`src/rtl/dmgplus_pkg.sv`:
```
// dmgplus_pkg: shared LCD geometry, VRAM word types and fill-engine enums.
package dmgplus_pkg;
    localparam int LCD_W = 160;
    localparam int LCD_H = 144;
    typedef logic [15:0] vram_addr_t;
    typedef logic [1:0]  vram_pix_t;
    typedef enum logic [1:0] {FILL_WHITE, FILL_BLACK, FILL_CHECK, FILL_BARS} fill_mode_t;
    typedef enum logic [1:0] {ST_IDLE, ST_RUN, ST_DONE} fill_st_t;
    typedef struct packed {
        vram_addr_t addr;
        vram_pix_t  pix;
    } cap_word_t;
endpackage

```
`src/rtl/vram_wr_fifo.sv`:
```
// vram_wr_fifo: capture word FIFO with fall-through head.
// When empty, the head shows the incoming word so a same-cycle push+pop bypasses storage.
module vram_wr_fifo #(
    parameter int DEPTH = 4
) (
    input  logic                       clk_12m,
    input  logic                       rstn,
    input  logic                       push,
    input  logic                       pop,
    input  dmgplus_pkg::cap_word_t     wdata,
    output dmgplus_pkg::cap_word_t     head,
    output logic [$clog2(DEPTH):0]     count
);
    import dmgplus_pkg::*;
    localparam int AW = $clog2(DEPTH);
    cap_word_t     mem_q [DEPTH];
    logic [AW-1:0] wptr_q, rptr_q;
    logic [AW:0]   count_q;
    logic          empty, wr, rd;
    assign empty = count_q == '0;
    assign wr    = push && !(pop && empty);
    assign rd    = pop && !empty;
    assign head  = empty ? wdata : mem_q[rptr_q];
    assign count = count_q;
    always_ff @(posedge clk_12m or negedge rstn) begin
        if (!rstn) begin
            wptr_q  <= '0;
            rptr_q  <= '0;
            count_q <= '0;
        end else begin
            wptr_q  <= wr ? wptr_q + 1'b1 : wptr_q;
            rptr_q  <= rd ? rptr_q + 1'b1 : rptr_q;
            count_q <= (wr && !rd) ? count_q + 1'b1 : (rd && !wr) ? count_q - 1'b1 : count_q;
        end
    end
    always_ff @(posedge clk_12m) begin
        if (wr) mem_q[wptr_q] <= wdata;
    end
endmodule

```
`src/rtl/vram_wr_sched.sv`:
```
// vram_wr_sched: VRAM write-port arbiter between capture FIFO and frame fill engine.
// Define VRAM_WR_SCHED_PATTERN_EN to enable checkerboard/bars fill patterns.
module vram_wr_sched #(
    parameter int FIFO_DEPTH = 4,
    parameter int LCD_W      = dmgplus_pkg::LCD_W,
    parameter int LCD_H      = dmgplus_pkg::LCD_H,
    parameter int STARVE_LIM = 8
) (
    input  logic        clk_12m,
    input  logic        rstn,
    input  logic        cap_valid,
    input  logic [15:0] cap_addr,
    input  logic [1:0]  cap_data,
    output logic        cap_ready,
    input  logic        fill_start,
    input  logic [1:0]  fill_mode,
    output logic        fill_busy,
    output logic        fill_done,
    output logic [7:0]  ovf_cnt,
    output logic        vram_we,
    output logic [15:0] vram_addr,
    output logic [1:0]  vram_data
);
    import dmgplus_pkg::*;
    localparam int AW = $clog2(FIFO_DEPTH);
    localparam int SW = $clog2(STARVE_LIM + 1);
    localparam logic [AW:0] FULL_CNT = (AW + 1)'(FIFO_DEPTH);
    localparam logic [7:0]  X_LAST   = 8'(LCD_W - 1);
    localparam logic [7:0]  Y_LAST   = 8'(LCD_H - 1);
    fill_st_t      state_q, state_d;
    fill_mode_t    mode_q, mode_d;
    logic [7:0]    x_q, x_d, y_q, y_d, ovf_q, ovf_d;
    logic [SW-1:0] starve_q, starve_d;
    logic          we_q;
    vram_addr_t    addr_q, addr_d;
    vram_pix_t     data_q, data_d, fill_pix;
    logic [AW:0]   count;
    cap_word_t     head, cap_word;
    logic          full, cap_avail, fill_req, grant_cap, grant_fill, push;
    assign cap_word   = {cap_addr, cap_data};
    assign full       = count == FULL_CNT;
    assign cap_ready  = !full;
    assign cap_avail  = count != '0 || cap_valid;
    assign fill_req   = state_q == ST_RUN;
    assign grant_cap  = cap_avail && (!fill_req || starve_q < SW'(STARVE_LIM));
    assign grant_fill = fill_req && !grant_cap;
    assign push       = cap_valid && (!full || grant_cap);
    assign ovf_cnt    = ovf_q;
    assign vram_we    = we_q;
    assign vram_addr  = addr_q;
    assign vram_data  = data_q;
    vram_wr_fifo #(.DEPTH(FIFO_DEPTH)) u_fifo (
        .clk_12m (clk_12m),
        .rstn    (rstn),
        .push    (push),
        .pop     (grant_cap),
        .wdata   (cap_word),
        .head    (head),
        .count   (count)
    );
    always_comb begin
        starve_d = grant_fill ? '0 : (grant_cap && fill_req) ? starve_q + 1'b1 : starve_q;
        ovf_d    = (cap_valid && !push && ovf_q != 8'hFF) ? ovf_q + 8'd1 : ovf_q;
        addr_d   = grant_cap ? head.addr : {y_q, x_q};
        data_d   = grant_cap ? head.pix : fill_pix;
    end
    always_ff @(posedge clk_12m or negedge rstn) begin
        if (!rstn) begin
            starve_q <= '0;
            ovf_q    <= '0;
            we_q     <= 1'b0;
            addr_q   <= '0;
            data_q   <= '0;
        end else begin
            starve_q <= starve_d;
            ovf_q    <= ovf_d;
            we_q     <= grant_cap || grant_fill;
            addr_q   <= addr_d;
            data_q   <= data_d;
        end
    end
    always_ff @(posedge clk_12m or negedge rstn) begin
        if (!rstn) begin
            state_q <= ST_IDLE;
            mode_q  <= FILL_WHITE;
            x_q     <= '0;
            y_q     <= '0;
        end else begin
            state_q <= state_d;
            mode_q  <= mode_d;
            x_q     <= x_d;
            y_q     <= y_d;
        end
    end
    always_comb begin
        state_d = state_q;
        mode_d  = mode_q;
        x_d     = x_q;
        y_d     = y_q;
        case (state_q)
            ST_IDLE: if (fill_start) begin
                state_d = ST_RUN;
                mode_d  = fill_mode_t'(fill_mode);
                x_d     = '0;
                y_d     = '0;
            end
            ST_RUN: if (grant_fill) begin
                x_d = x_q == X_LAST ? '0 : x_q + 8'd1;
                y_d = x_q == X_LAST ? y_q + 8'd1 : y_q;
                if (x_q == X_LAST && y_q == Y_LAST) state_d = ST_DONE;
            end
            default: state_d = ST_IDLE;
        endcase
    end
    always_comb begin
        fill_busy = state_q == ST_RUN;
        fill_done = state_q == ST_DONE;
`ifdef VRAM_WR_SCHED_PATTERN_EN
        fill_pix  = mode_q == FILL_BLACK ? 2'b11 :
                    mode_q == FILL_CHECK ? x_q[4:3] ^ y_q[4:3] :
                    mode_q == FILL_BARS  ? y_q[5:4] : 2'b00;
`else
        fill_pix  = mode_q == FILL_BLACK ? 2'b11 : 2'b00;
`endif
    end
endmodule

```
`config.mk`:
```
export PLATFORM = asap7
export DESIGN_NAME = vram_wr_sched
export DESIGN_NICKNAME = d
export VERILOG_FILES = /design/src/rtl/dmgplus_pkg.sv /design/src/rtl/vram_wr_fifo.sv /design/src/rtl/vram_wr_sched.sv
export SDC_FILE = /design/constraint.sdc
export NUM_CORES = 1
export LEC_CHECK = 0
export ABC_CLOCK_PERIOD_IN_PS = 870
export BUFFER_PORTS_ARGS = -buffer_cell BUFx2_ASAP7_75t_R
export CAP_MARGIN = 20
export CORE_UTILIZATION = 55
export CORNER = WC
export DETAILED_ROUTE_END_ITERATION = 10
export GPL_ROUTABILITY_DRIVEN = 0
export PLACE_DENSITY = 0.83
export SYNTH_ARGS = -nofsm -noshare
export SYNTH_HDL_FRONTEND = slang
export SYNTH_HIERARCHICAL = 1
export SYNTH_MINIMUM_KEEP_SIZE = 0
export SYNTH_SLANG_ARGS = --single-unit
export TNS_END_PERCENT = 50
```
`constraint.sdc`:
```
# times in ps, capacitances in fF
create_clock -name clk_12m -period 870 [get_ports clk_12m]
set_clock_uncertainty 20 [all_clocks]
set_input_delay 43.5 -clock clk_12m [delete_from_list [all_inputs] [get_ports clk_12m]]
set_output_delay 43.5 -clock clk_12m [all_outputs]
set_load 10 [all_outputs]
```
Yosys cells after proc, flatten, opt, wreduce, memory -nomap -nowiden
Memory sizes are Yosys's and may differ from the RTL's.
Cells that the tools add are included.
{ "word_totals": {"memories": 1, "wordCells": 88, "out_inout_bits": 30, "regBits": 58, "latchBits": 0, "ram_bits": 72, "romBits": 0, "input_bits": 24} }
{ "op_classes": {"div": 0, "bitwise": 0, "n_lt_le_gt_ge": 1, "mux": 21, "n_eq_ne": 11, "n_reduce_logical": 34, "addsub": 8, "shifts": 0, "n_mul": 0} }
{ "memory_table": {"columns": ["memory", "depth", "width", "rd", "rd_clocked_by_memory_dff", "wr", "line_no", "rtl"], "rows": [
  ["u_fifo.mem_q", 4, 18, 1, 0, 1, "vram_wr_fifo.sv:16", "cap_word_t mem_q [DEPTH];"]
]} }
{ "ops": {"columns": ["op", "count"], "rows": [
  ["two-way mux 8 bit", 5],
  ["case mux 8 bit (2 select lines)", 2],
  ["adder 8 x 1 -> 8 bit (second input constant)", 3],
  ["two-way mux 18 bit", 1],
  ["== test 8 bit (second input constant)", 2],
  ["two-way mux 16 bit", 1],
  ["logical AND 1 bit", 12],
  ["two-way mux 2 bit", 5],
  ["zero test 1 bit", 8],
  ["two-way mux 4 bit", 2],
  ["inequality test 8 bit (second input constant)", 1],
  ["two-way mux 3 bit", 2],
  ["inequality test 2 x 1 -> 1 bit (second input constant)", 3],
  ["AND reduction 3 bit", 2],
  ["nonzero test 2 bit", 3],
  ["adder 2 x 1 -> 2 bit (second input constant)", 2],
  ["adder 4 x 1 -> 4 bit (second input constant)", 1],
  ["== test 2 x 1 -> 1 bit (second input constant)", 2],
  ["logical OR 1 bit", 4],
  ["< comparator 4 bit (second input constant)", 1],
  ["case mux 2 bit (2 select lines)", 1],
  ["AND reduction 4 bit", 1],
  ["adder 3 x 1 -> 3 bit (second input constant)", 1],
  ["== test 3 bit (second input constant)", 1],
  ["8 further kinds", 9]
]} }

Depth between registers and ports, before layout
Gate-level depths: netlist of the first run.
{ "depth": {"depth_word": 11, "mapped_depth": 12, "ltp_nobuf": 8} }

Modules after synthesis
Netlist of the first run, hierarchy kept.
{ "by_module_without_submodules": {"columns": ["mod", "seq_area_each_um2", "instances", "area_per_inst_um2", "cells_per_inst"], "rows": [
  ["vram_wr_fifo", 23.649, 1, 56.148, 436],
  ["vram_wr_sched", 19.333, 1, 36.654, 257]
]} }

Worst setup path before layout of the first run
OpenSTA, ideal clock, no wires.
{ "synth_timing": {"kind": "reg2reg", "from": "register u_fifo.count_q[1] (netlist: u_fifo/count[1])", "to": "memory u_fifo/mem_q[3][10] in the netlist's numbering", "n_path_buf": 3, "setup_ps": 28.2, "setup_slack_ps": 241.7, "synth_period_minus_slack_ps": 628.3, "stages_incl_launch_ff": 12, "arrival_time_ps": 580.1, "cell_sequence": "DFFASRHQNx1 > INVx1 > OR4x1 > OAI21x1 > INVx2 > BUFx2 > AND4x2 > OR4x1 > BUFx6f > BUFx6f > NAND2x1 > OA21x2"} }
{ "synth_between": {"elab_chain_cells": 8, "elab_cells_between_ends": 13} }
{ "synth_rtl": {"columns": ["element", "line_no", "rtl"], "rows": [
  ["start, declared", "vram_wr_fifo.sv:18", "logic [AW:0] count_q;"],
  ["start signal, assigned", "vram_wr_fifo.sv:33", "count_q <= (wr && !rd) ? count_q + 1'b1 : (rd && !wr) ? count_q - 1'b1 : count_q;"],
  ["nonzero test 3 bit (*)", "vram_wr_sched.sv:43", "assign cap_avail = count != '0 || cap_valid;"],
  ["logical OR 1 bit (*)", "vram_wr_sched.sv:43", null],
  ["logical AND 1 bit (*)", "vram_wr_sched.sv:45", "assign grant_cap = cap_avail && (!fill_req || starve_q < SW'(STARVE_LIM));"],
  ["net grant_cap", "vram_wr_sched.sv:39", "logic full, cap_avail, fill_req, grant_cap, grant_fill, push;"],
  ["logical OR 1 bit / logical AND 1 bit (equally long branches)", "vram_wr_sched.sv:47, vram_wr_fifo.sv:21", null],
  ["logical AND 1 bit / zero test 1 bit (equally long branches)", "vram_wr_sched.sv:47, vram_wr_fifo.sv:21", null],
  ["logical AND 1 bit (*)", "vram_wr_fifo.sv:21", "assign wr = push && !(pop && empty);"],
  ["two-way mux 1 bit (*)", "vram_wr_fifo.sv:37", "if (wr) mem_q[wptr_q] <= wdata;"],
  ["two-way mux 1 bit (implied by the code) (*)", "vram_wr_fifo.sv:37", null],
  ["end, declared", "vram_wr_fifo.sv:16", null]
]} }
Mark *: on every way through the listed nets, which the timed path passes. The rest lies on a longest branch.

Final worst setup path of the first run
{ "layout_timing": {"from": "register state_q[0]", "to": "memory u_fifo/mem_q[3][15] in the netlist's numbering"} }
{ "layout_between": {"elab_chain_cells": 9, "elab_cells_between_ends": 11} }
{ "layout_rtl": {"columns": ["element", "line_no", "rtl"], "rows": [
  ["start, declared", "vram_wr_sched.sv:30", "fill_st_t state_q, state_d;"],
  ["start signal, assigned", "vram_wr_sched.sv:89", "state_q <= state_d;"],
  ["== test 2 x 1 -> 1 bit (*)", "vram_wr_sched.sv:44", "assign fill_req = state_q == ST_RUN;"],
  ["zero test 1 bit (*)", "vram_wr_sched.sv:45", null],
  ["logical OR 1 bit (*)", "vram_wr_sched.sv:45", null],
  ["logical AND 1 bit (*)", "vram_wr_sched.sv:45", null],
  ["logical OR 1 bit / logical AND 1 bit (equally long branches)", "vram_wr_sched.sv:47, vram_wr_fifo.sv:21", null],
  ["logical AND 1 bit / zero test 1 bit (equally long branches)", "vram_wr_sched.sv:47, vram_wr_fifo.sv:21", null],
  ["logical AND 1 bit (*)", "vram_wr_fifo.sv:21", null],
  ["two-way mux 1 bit (*)", "vram_wr_fifo.sv:37", null],
  ["two-way mux 1 bit (implied by the code) (*)", "vram_wr_fifo.sv:37", null]
]} }
Mark *: on every way between the ends. The rest lies on a longest branch, timed or not.

==> results of run 1 <==
power by group:
part           total (uW)  leakage, uW  switching, uW  internal, uW
sequential            272        0.379           42.4           229
combinational         364        0.654            177           187
clock                 176        0.135           55.0           121
total                 812         1.17            275           536
state kept, by name, indices dropped and copies added (netlist names):
name / cells
y_q: 8
u_fifo/wptr_q: 2
starve_q: 4
mode_q: 2
u_fifo/mem_q: 72
vram_data: 2
vram_addr: 16
vram_we: 1
state_q: 2
u_fifo/rptr_q: 2
ovf_cnt: 8
x_q: 8
u_fifo/count: 3
worst max-delay path: stages (launching register included):
cell and delay, ps:
DFFASRHQNx1 116, INVx2 52, NAND2x1 59, OAI21x1 103
INVx2 30, AND4x2 47, OR4x1 61, BUFx3 81
NAND2x1 38, OA21x2 38, BUFx2 27
per-stage QoR:
step,instances,hold WS [ps],area [um2],utilization,total power (uW)
4_1_cts,972,0.114,111,0.674,810
2_1_floorplan,749,-4.75,95.3,-,589
6_report,977,6.90,111,0.677,812
3_5_place_dp,865,43.1,98.9,0.601,624
3_3_place_gp,865,41.7,98.9,0.601,619
5_1_grt,977,1.57,111,0.677,837
per-layer routing:
metal  GRT usage  part of all wire  vias to the layer above
M1             -                 -                     2597
M2         0.228              0.38                     3588
M3         0.185              0.49                      435
M4        0.0332              0.12                       42
M5        0.0240             0.018                        2
M6             0                 0                        0
M7             0                 0                        -
placed cells by master (no fill, tap or decap), types with 5 or more instances in the layout:
master	count
AND2x2	17
OR2x2	6
BUFx10	17
TIEHIx1	58
NOR2x1	14
BUFx3	5
OA211x2	37
AND4x1	6
BUFx24	5
INVx1	89
DFFHQNx1	72
OAI21x1	12
OA21x2	101
OR3x1	37
AO21x1	31
NAND2x1	118
OR5x1	5
OR4x1	13
XNOR2x2	6
BUFx2	139
AND3x1	17
DFFASRHQNx1	58
cell families after synthesis:
| group | synth area share |
|---|---|
| AO/OA/AOI/OAI | 0.211 |
| XOR/XNOR | 0.0138 |
| buffers and inverters | 0.0817 |
| flip-flops | 0.463 |
| other | 0.000943 |
| AND/OR/NAND/NOR | 0.229 |
synthesized netlist by cell type (12+ instances only):
cell / number
DFFHQNx1: 72
DFFASRHQNx1: 58
AND2x2: 17
AO21x1: 31
NAND2x1: 118
OAI21x1: 12
INVx1: 89
BUFx2: 21
OA21x2: 101
AND3x1: 17
OA211x2: 37
NOR2x1: 14
OR3x1: 37
OR4x1: 13
timing repair:
action                     in CTS  in global routing
setup endpoints to repair       0                  0
hold buffers                   75                  5
hold endpoints to repair      112                 16
area by class of cell:
class	instances	share of cell area
clock buffers	30	0.0571
clock inverters	2	0.00157
inverters	91	0.0360
multi-input cells	432	0.379
flip-flops and latches	130	0.386
well taps	94	0.0246
tie cells	58	0.0228
repair buffers	140	0.0928
worst paths after layout:
kind                              startpoint             endpoint  slack (ps)  cells past startpoint
worst max-delay path              state_q[0]  u_fifo/mem_q[3][15]         169                     10
worst min-delay path            fill_mode[1]            mode_q[1]           7                      5
worst max register to register    state_q[0]  u_fifo/mem_q[3][15]         169                     10
worst min register to register        y_q[7]               y_q[7]          63                      1
max in group asynchronous               rstn               y_q[2]         732                      5
min in group asynchronous               rstn            mode_q[0]          13                      5
==> impl_metrics.ini, run 1 <==
[route]
wl_per_cell_um = 1.78
wl_m3_um = 846
viasPerCell = 6.82
num_vias = 6664
dr_wl_m4_um = 200
drc = 0
ant_nets = 0
drt_iter0_drc = 126
wirelength_m2_um = 656
drtPass1Iterations = 4
routed_wirelength_um = 1740

[floorplanning]
io_pins = 54
start_util = 0.564
die_w_um = 15.0
core_area_um2 = 164
chipHeight_um = 15.0
rows = 47
die-area_um2 = 225

[hold_path]
min_path_type = in2reg

[cells_and_area]
multi_input_area_um2 = 42.2
regArea_um2 = 43.0
nFillCells = 763
drive_gt1_frac = 0.391
nets = 894
diodes = 0
syn2layout_area_growth_pct = 19.9

[clock_tree]
cts_sinks = 130
cts_buffer_depth = 2
insertion_delay_ps = 126
cts_tree = done
cts_buffers = 17
cts_resized = 0
clk_pin_slew_ps = 21
cts_root_buf = BUFx4
htreeDepth = 4
post_cts.repair.setup_buffers = 0

[worst_setup_path]
start_kind = flop
arrival_ps = 783
crit_type = reg2reg
critPathMaxFanout = 36
worstPathRequired_ps = 953
end_kind = flop

[yosys]
synthCells = 693
synth_cell_types = 33
synth.top_cell.area_share = 0.237
synth_ff_type = DFFHQNx1
ys_ff_latch = 130
synth_async_sr_flop_share = 0.446
ys_warn_count = 33
synth_area_leaders = DFFASRHQNx1, DFFHQNx1, NAND2x1, OA21x2, OA211x2
seq_area_frac_synth = 0.463
netlist_area_um2 = 92.8
synth_top_area_cell = DFFASRHQNx1
avgSynthCellArea_um2 = 0.134

[power_and_ir_drop]
p_leak_uw = 1.17
peakVddDrop_uv = 2200
power_density_nw_per_um2 = 7300

[global_routing]
grt-ovfl-total = 0
grt_max_degree = 75
grt_usage = 0.0959
grt_pass1_vias = 6108
grt_pass1_wl_um = 2840

[status]
status = completed

[sta]
rsz0062_at_grt = no
post-route-period-util = 0.805
fin_crit_ps = 701
hold_violations = 0
tightest_slew_ps = 268
maxSlewViolCount = 0
setup_tns_ps = 0
max_clock_freq_mhz = 1430
fin_ws_ps = 169
relSlewSlack = 0.162
setup_viol = 0

[place]
dp_slack_ps = 187
portBuffers = 53
dp.final_hpwl_um = 1110

[flow_run]
maxCapViolCount = 0
Note: power is estimated with default switching activity, not from simulation.
==> inputs of run 2 (changes only) <==
--- a/config.mk
+++ b/config.mk
@@ -5,14 +5,15 @@
 export SDC_FILE = /design/constraint.sdc
 export NUM_CORES = 1
 export LEC_CHECK = 0
-export ABC_CLOCK_PERIOD_IN_PS = 870
+export ABC_AREA = 1
+export ABC_CLOCK_PERIOD_IN_PS = 700
 export BUFFER_PORTS_ARGS = -buffer_cell BUFx2_ASAP7_75t_R
 export CAP_MARGIN = 20
 export CORE_UTILIZATION = 55
 export CORNER = WC
 export DETAILED_ROUTE_END_ITERATION = 10
 export GPL_ROUTABILITY_DRIVEN = 0
-export PLACE_DENSITY = 0.83
+export PLACE_DENSITY = 0.82
 export SYNTH_ARGS = -nofsm -noshare
 export SYNTH_HDL_FRONTEND = slang
 export SYNTH_HIERARCHICAL = 1
==> constraint.sdc (replaced) <==
# times in ps, capacitances in fF
create_clock -name clk_12m -period 700 [get_ports clk_12m]
set_clock_uncertainty 20 [all_clocks]
set_input_delay 35 -clock clk_12m [delete_from_list [all_inputs] [get_ports clk_12m]]
set_output_delay 35 -clock clk_12m [all_outputs]
set_load 10 [all_outputs]
==> impl_metrics.ini, run 2 <==
[yosys]
netlist_area_um2 = 113
synth_async_sr_flop_share = 0.446
synth_commonest_cells = INVx1, NAND2x1, OAI21x1, AO21x1, DFFHQNx1
synth_top_area_cell = DFFASRHQNx1
ys_ff_latch = 130
yosysMostFrequentCell = INVx1
synth.top_cell.area_share = 0.195
ys_warn_count = 33
synth_ff_type = DFFHQNx1
avgSynthCellArea_um2 = 0.128
synth_cell_types = 32
synthCells = 883
synth_area_leaders = DFFASRHQNx1, DFFHQNx1, OAI21x1, NAND2x1, NAND2x2
seq_area_frac_synth = 0.381

[clock_tree]
cts_sinks = 130
cts_buffers = 17
cts_hold_buffers = 87
htreeDepth = 4
clk_pin_slew_ps = 22
cts_tree = done
cts_root_buf = BUFx4
cts_buffer_depth = 2
insertion_delay_ps = 123
post_cts.repair.setup_buffers = 0

[cells_and_area]
largest_reg_flops = 72
nets = 1109
diodes = 0
largest-register = u_fifo/mem_q
layout_common_cells = BUFx2, INVx1, NAND2x1
utilization = 0.666
syn2layout_area_growth_pct = 18.0
drive_gt1_frac = 0.293
layout_commonest_cell = BUFx2
fin_area_um2 = 133

[sta]
setup_viol = 0
relSlewSlack = 0.215
post-route-period-util = 0.852
max_clock_freq_mhz = 1680
fin_crit_ps = 596
tightest_slew_ps = 251
whs_ps = 8.11
rsz0062_at_grt = no
maxSlewViolCount = 0
hold_violations = 0
setup_tns_ps = 0

[floorplanning]
die_w_um = 16.3
rows = 52
die-area_um2 = 267
core_area_um2 = 200
io_pins = 54
chipHeight_um = 16.3
start_util = 0.564

[worst_setup_path]
critPathMaxFanout = 18
arrival_ps = 690
end_kind = flop
crit_type = reg2reg
worstRegToRegCells = 11
worstPathRequired_ps = 794
start_kind = flop

[route]
drt_iter0_drc = 194
drtPass1Iterations = 4
ant_nets = 0
dr_wl_m4_um = 178
num_vias = 7827
drc = 0
wl_m3_um = 1100
wirelength_m2_um = 794
routed_wirelength_um = 2120
wl_per_cell_um = 1.76
viasPerCell = 6.52

[place]
dp.final_hpwl_um = 1390
portBuffers = 53
placed_cell_area_um2 = 121

[global_routing]
grt-ovfl-total = 0
grt_pass1_wl_um = 3460
grt_usage = 0.101
grt_pass1_vias = 7346
grt_max_degree = 57

[power_and_ir_drop]
p_leak_uw = 1.38
peakVddDrop_uv = 3250
power_density_nw_per_um2 = 8930

[status]
status = completed

[flow_run]
maxCapViolCount = 0

[hold_path]
hold_depth = 7
min_path_type = in2reg
-- run 2: cell types whose count changed in the layout (fill, tap and decap cells not counted), moves of 15 or more --
cell / change
OR3x1: -31
BUFx2: +19
OA21x2: -79
OAI21x1: +98
NAND2x1: +15
AO21x1: +47
NOR2x1: +36
AOI22x1: +15
INVx1: +61
NAND2x2: +59
OA211x2: -37
-- run 2: final timing paths --
| check | from | slack, ps | end |
|---|---|---|---|
| worst max-delay path | state_q[0] | 104 | u_fifo/mem_q[2][10] |
| worst min-delay path | fill_start | 8 | state_q[0] |
| worst max register to register | state_q[0] | 104 | u_fifo/mem_q[2][10] |
| worst min register to register | ovf_cnt[7] | 72 | ovf_cnt[7] |
| max in group asynchronous | rstn | 587 | vram_addr[11] |
| min in group asynchronous | rstn | 16 | ovf_cnt[3] |
-- run 2: kinds of logic after synthesis --
family | after synthesis | share of synthesized area
AO/OA/AOI/OAI | 244 | 0.234
XOR/XNOR | 14 | 0.0199
buffers and inverters | 196 | 0.0947
flip-flops | 130 | 0.381
other | 2 | 0.000775
AND/OR/NAND/NOR | 297 | 0.270
-- run 2: layer usage --
metal  part of all wire  vias to the layer above  GRT usage
M1                    -                     3107          -
M2                 0.38                     4305      0.230
M3                 0.52                      369      0.213
M4                0.084                       46     0.0245
M5                0.020                        0     0.0240
M6                    0                        0          0
M7                    0                        -          0
-- run 2: critical path, stage by stage (launching register included) --
cell and delay, ps:
DFFASRHQNx1 117, NOR2x2 41, NAND2x2 58, NAND2x1 33, INVx2 36, INVx1 22
NAND2x1 41, BUFx2 56, AOI21x1 20, BUFx3 69, NAND2x1 47, NAND2x2 17
-- run 2: layout make-up --
cell class,count,area (um2)
clock buffers,26,5.64
clock inverters,5,0.365
fillers,1026,66.9
inverters,156,6.93
multi-input cells,555,59.2
flip-flops and latches,130,43.0
well taps,104,3.03
tie cells,58,2.54
repair buffers,167,12.6
-- run 2: report_power, final --
| part | switching (uW) | leakage [uW] | total [uW] | internal [uW] |
|---|---|---|---|---|
| combinational | 391 | 0.908 | 651 | 259 |
| sequential | 39.7 | 0.344 | 333 | 293 |
| clock | 70.3 | 0.123 | 206 | 135 |
| total | 501 | 1.38 | 1190 | 688 |
-- run 2: stage by stage --
step | setup WS [ps] | std cells | total power [uW]
global route | 81.8 | 1201 | 1230
detailed placement | 112 | 1081 | 975
CTS | 109 | 1199 | 1190
global placement | 118 | 1081 | 968
floorplan | 25.1 | 939 | 899
finish | 104 | 1201 | 1190
==> inputs of run 3 (changes only) <==
--- a/config.mk
+++ b/config.mk
@@ -6,14 +6,15 @@
 export NUM_CORES = 1
 export LEC_CHECK = 0
 export ABC_AREA = 1
-export ABC_CLOCK_PERIOD_IN_PS = 700
+export ABC_CLOCK_PERIOD_IN_PS = 590
 export BUFFER_PORTS_ARGS = -buffer_cell BUFx2_ASAP7_75t_R
 export CAP_MARGIN = 20
-export CORE_UTILIZATION = 55
+export CORE_MARGIN = 1
+export CORE_UTILIZATION = 30
 export CORNER = WC
 export DETAILED_ROUTE_END_ITERATION = 10
 export GPL_ROUTABILITY_DRIVEN = 0
-export PLACE_DENSITY = 0.82
+export PLACE_DENSITY = 0.54
 export SYNTH_ARGS = -nofsm -noshare
 export SYNTH_HDL_FRONTEND = slang
 export SYNTH_HIERARCHICAL = 1
==> constraint.sdc (replaced) <==
# times in ps, capacitances in fF
create_clock -name clk_12m -period 590 [get_ports clk_12m]
set_clock_uncertainty 20 [all_clocks]
set_input_delay 29.5 -clock clk_12m [delete_from_list [all_inputs] [get_ports clk_12m]]
set_output_delay 29.5 -clock clk_12m [all_outputs]
set_load 10 [all_outputs]
==> impl_metrics.ini, run 3 (synthesis results as in run 2) <==
[cells_and_area]
layout_commonest_cell = BUFx2
layout_common_cells = BUFx2, INVx1, NAND2x1
largest_reg_flops = 72
syn2layout_area_growth_pct = 19.8
diodes = 0
instances_no_fill = 1243
nets = 1112
regArea_um2 = 43.0
multi_input_area_um2 = 59.3
largest-register = u_fifo/mem_q
drive_gt1_frac = 0.297
nFillCells = 1847

[flow_run]
maxCapViolCount = 0

[sta]
maxSlewViolCount = 0
max_clock_freq_mhz = 1730
whs_ps = 3.78
post-route-period-util = 0.979
setup_tns_ps = 0
tightest_slew_ps = 232
setup_viol = 0
hold_violations = 0
fin_crit_ps = 578
rsz0062_at_grt = yes
relSlewSlack = 0.275

[worst_setup_path]
reg2reg_from = u_fifo/count[2]
critPathMaxFanout = 12
startpoint = u_fifo/count[2]
path_cells = INVx3, NOR2x2, NAND2x2, NAND2x1, INVx2, INVx1, NAND2x2, AOI21x1, BUFx3, NAND2x2, BUFx2, NAND2x2
cpPeakStageDelay_ps = 127
crit_path_frequent_cell = NAND2x2
arrival_ps = 674
worstPathRequired_ps = 687
worstRegToRegCells = 12
crit_type = reg2reg
start_kind = flop
crit_path_top_delay_cell = DFFASRHQNx1
end_kind = flop

[clock_tree]
cts_tree = done
cts_sinks = 130
insertion_delay_ps = 128
post_cts.repair.setup_buffers = 0
cts_buffer_depth = 2
htreeDepth = 4
cts_buffers = 17
clk_pin_slew_ps = 23
cts_root_buf = BUFx4

[floorplanning]
chipHeight_um = 21.4
rows = 71
core_area_um2 = 371
start_util = 0.305
die-area_um2 = 458
io_pins = 54
die_w_um = 21.4

[route]
drc = 0
viasPerCell = 6.19
wl_per_cell_um = 1.89
drtPass1Iterations = 3
num_vias = 7698
routed_wirelength_um = 2350
ant_nets = 0
drt_iter0_drc = 93

[global_routing]
grt_pass1_wl_um = 3700
grt_max_degree = 43
grt-ovfl-total = 0
grt_usage = 0.0643
grt_pass1_vias = 7123

[place]
dp.final_hpwl_um = 1590
placed_cells = 1121
portBuffers = 53

[status]
status = completed

[power_and_ir_drop]
power_uw = 1440
p_leak_uw = 1.39
power_density_nw_per_um2 = 10600
peakVddDrop_uv = 3570

[hold_path]
min_path_type = in2async
## run 3: repair_timing
item,CTS,global route
hold endpoints to repair,145,0
hold buffers,90,0
setup endpoints to repair,0,18
## run 3: report_power, final
group	internal [uW]	switching [uW]	total [uW]	leakage (uW)
Sequential	348	48.6	397	0.344
Clock	173	90.5	263	0.135
Combinational	308	469	777	0.916
Total	828	608	1440	1.39
## run 3: final cells by class
cell class              instances  area share
multi-input cells             555       0.438
clock buffers                  24      0.0434
well taps                     142      0.0306
flip-flops and latches        130       0.318
repair buffers                170      0.0948
inverters                     156      0.0516
clock inverters                 8     0.00464
tie cells                      58      0.0188
## run 3: worst max-delay path: cells and delay by family (launching register included)
kind,cells,cell delay (ps)
buffers and inverters,5,206
DFF,1,127
AOI/OAI and AO/OA,1,27
and+or+nand+nor,6,176
## run 3: path summary, 6_finish.rpt
path                                  endpoint  slack, ps
setup / recovery           u_fifo/mem_q[1][17]         12
hold / removal                         vram_we          4
setup reg to reg           u_fifo/mem_q[1][17]         12
hold reg to reg                     ovf_cnt[7]         72
max in group asynchronous               y_q[7]        493
min in group clk_12m                ovf_cnt[3]         11
## run 3: per-layer routing
| metal | track usage | share of wire | vias up | wire length [um] |
|---|---|---|---|---|
| M3 | 0.124 | 0.48 | 257 | 1130 |
| M1 | - | - | 3114 | - |
| M5 | 0.0127 | 0.014 | 0 | 32 |
| M4 | 0.0157 | 0.052 | 37 | 121 |
| M7 | 0 | 0 | - | 0 |
| M2 | 0.161 | 0.45 | 4290 | 1070 |
| M6 | 0 | 0 | 0 | 0 |
## run 3: metrics by stage
step	utilization	setup slack [ps]	cell area, um2
CTS	0.365	16.8	135
global route	0.365	-7.88	135
global placement	0.329	49.6	122
floorplan	-	3.58	116
finish	0.365	12.4	135
detailed placement	0.329	40.6	122
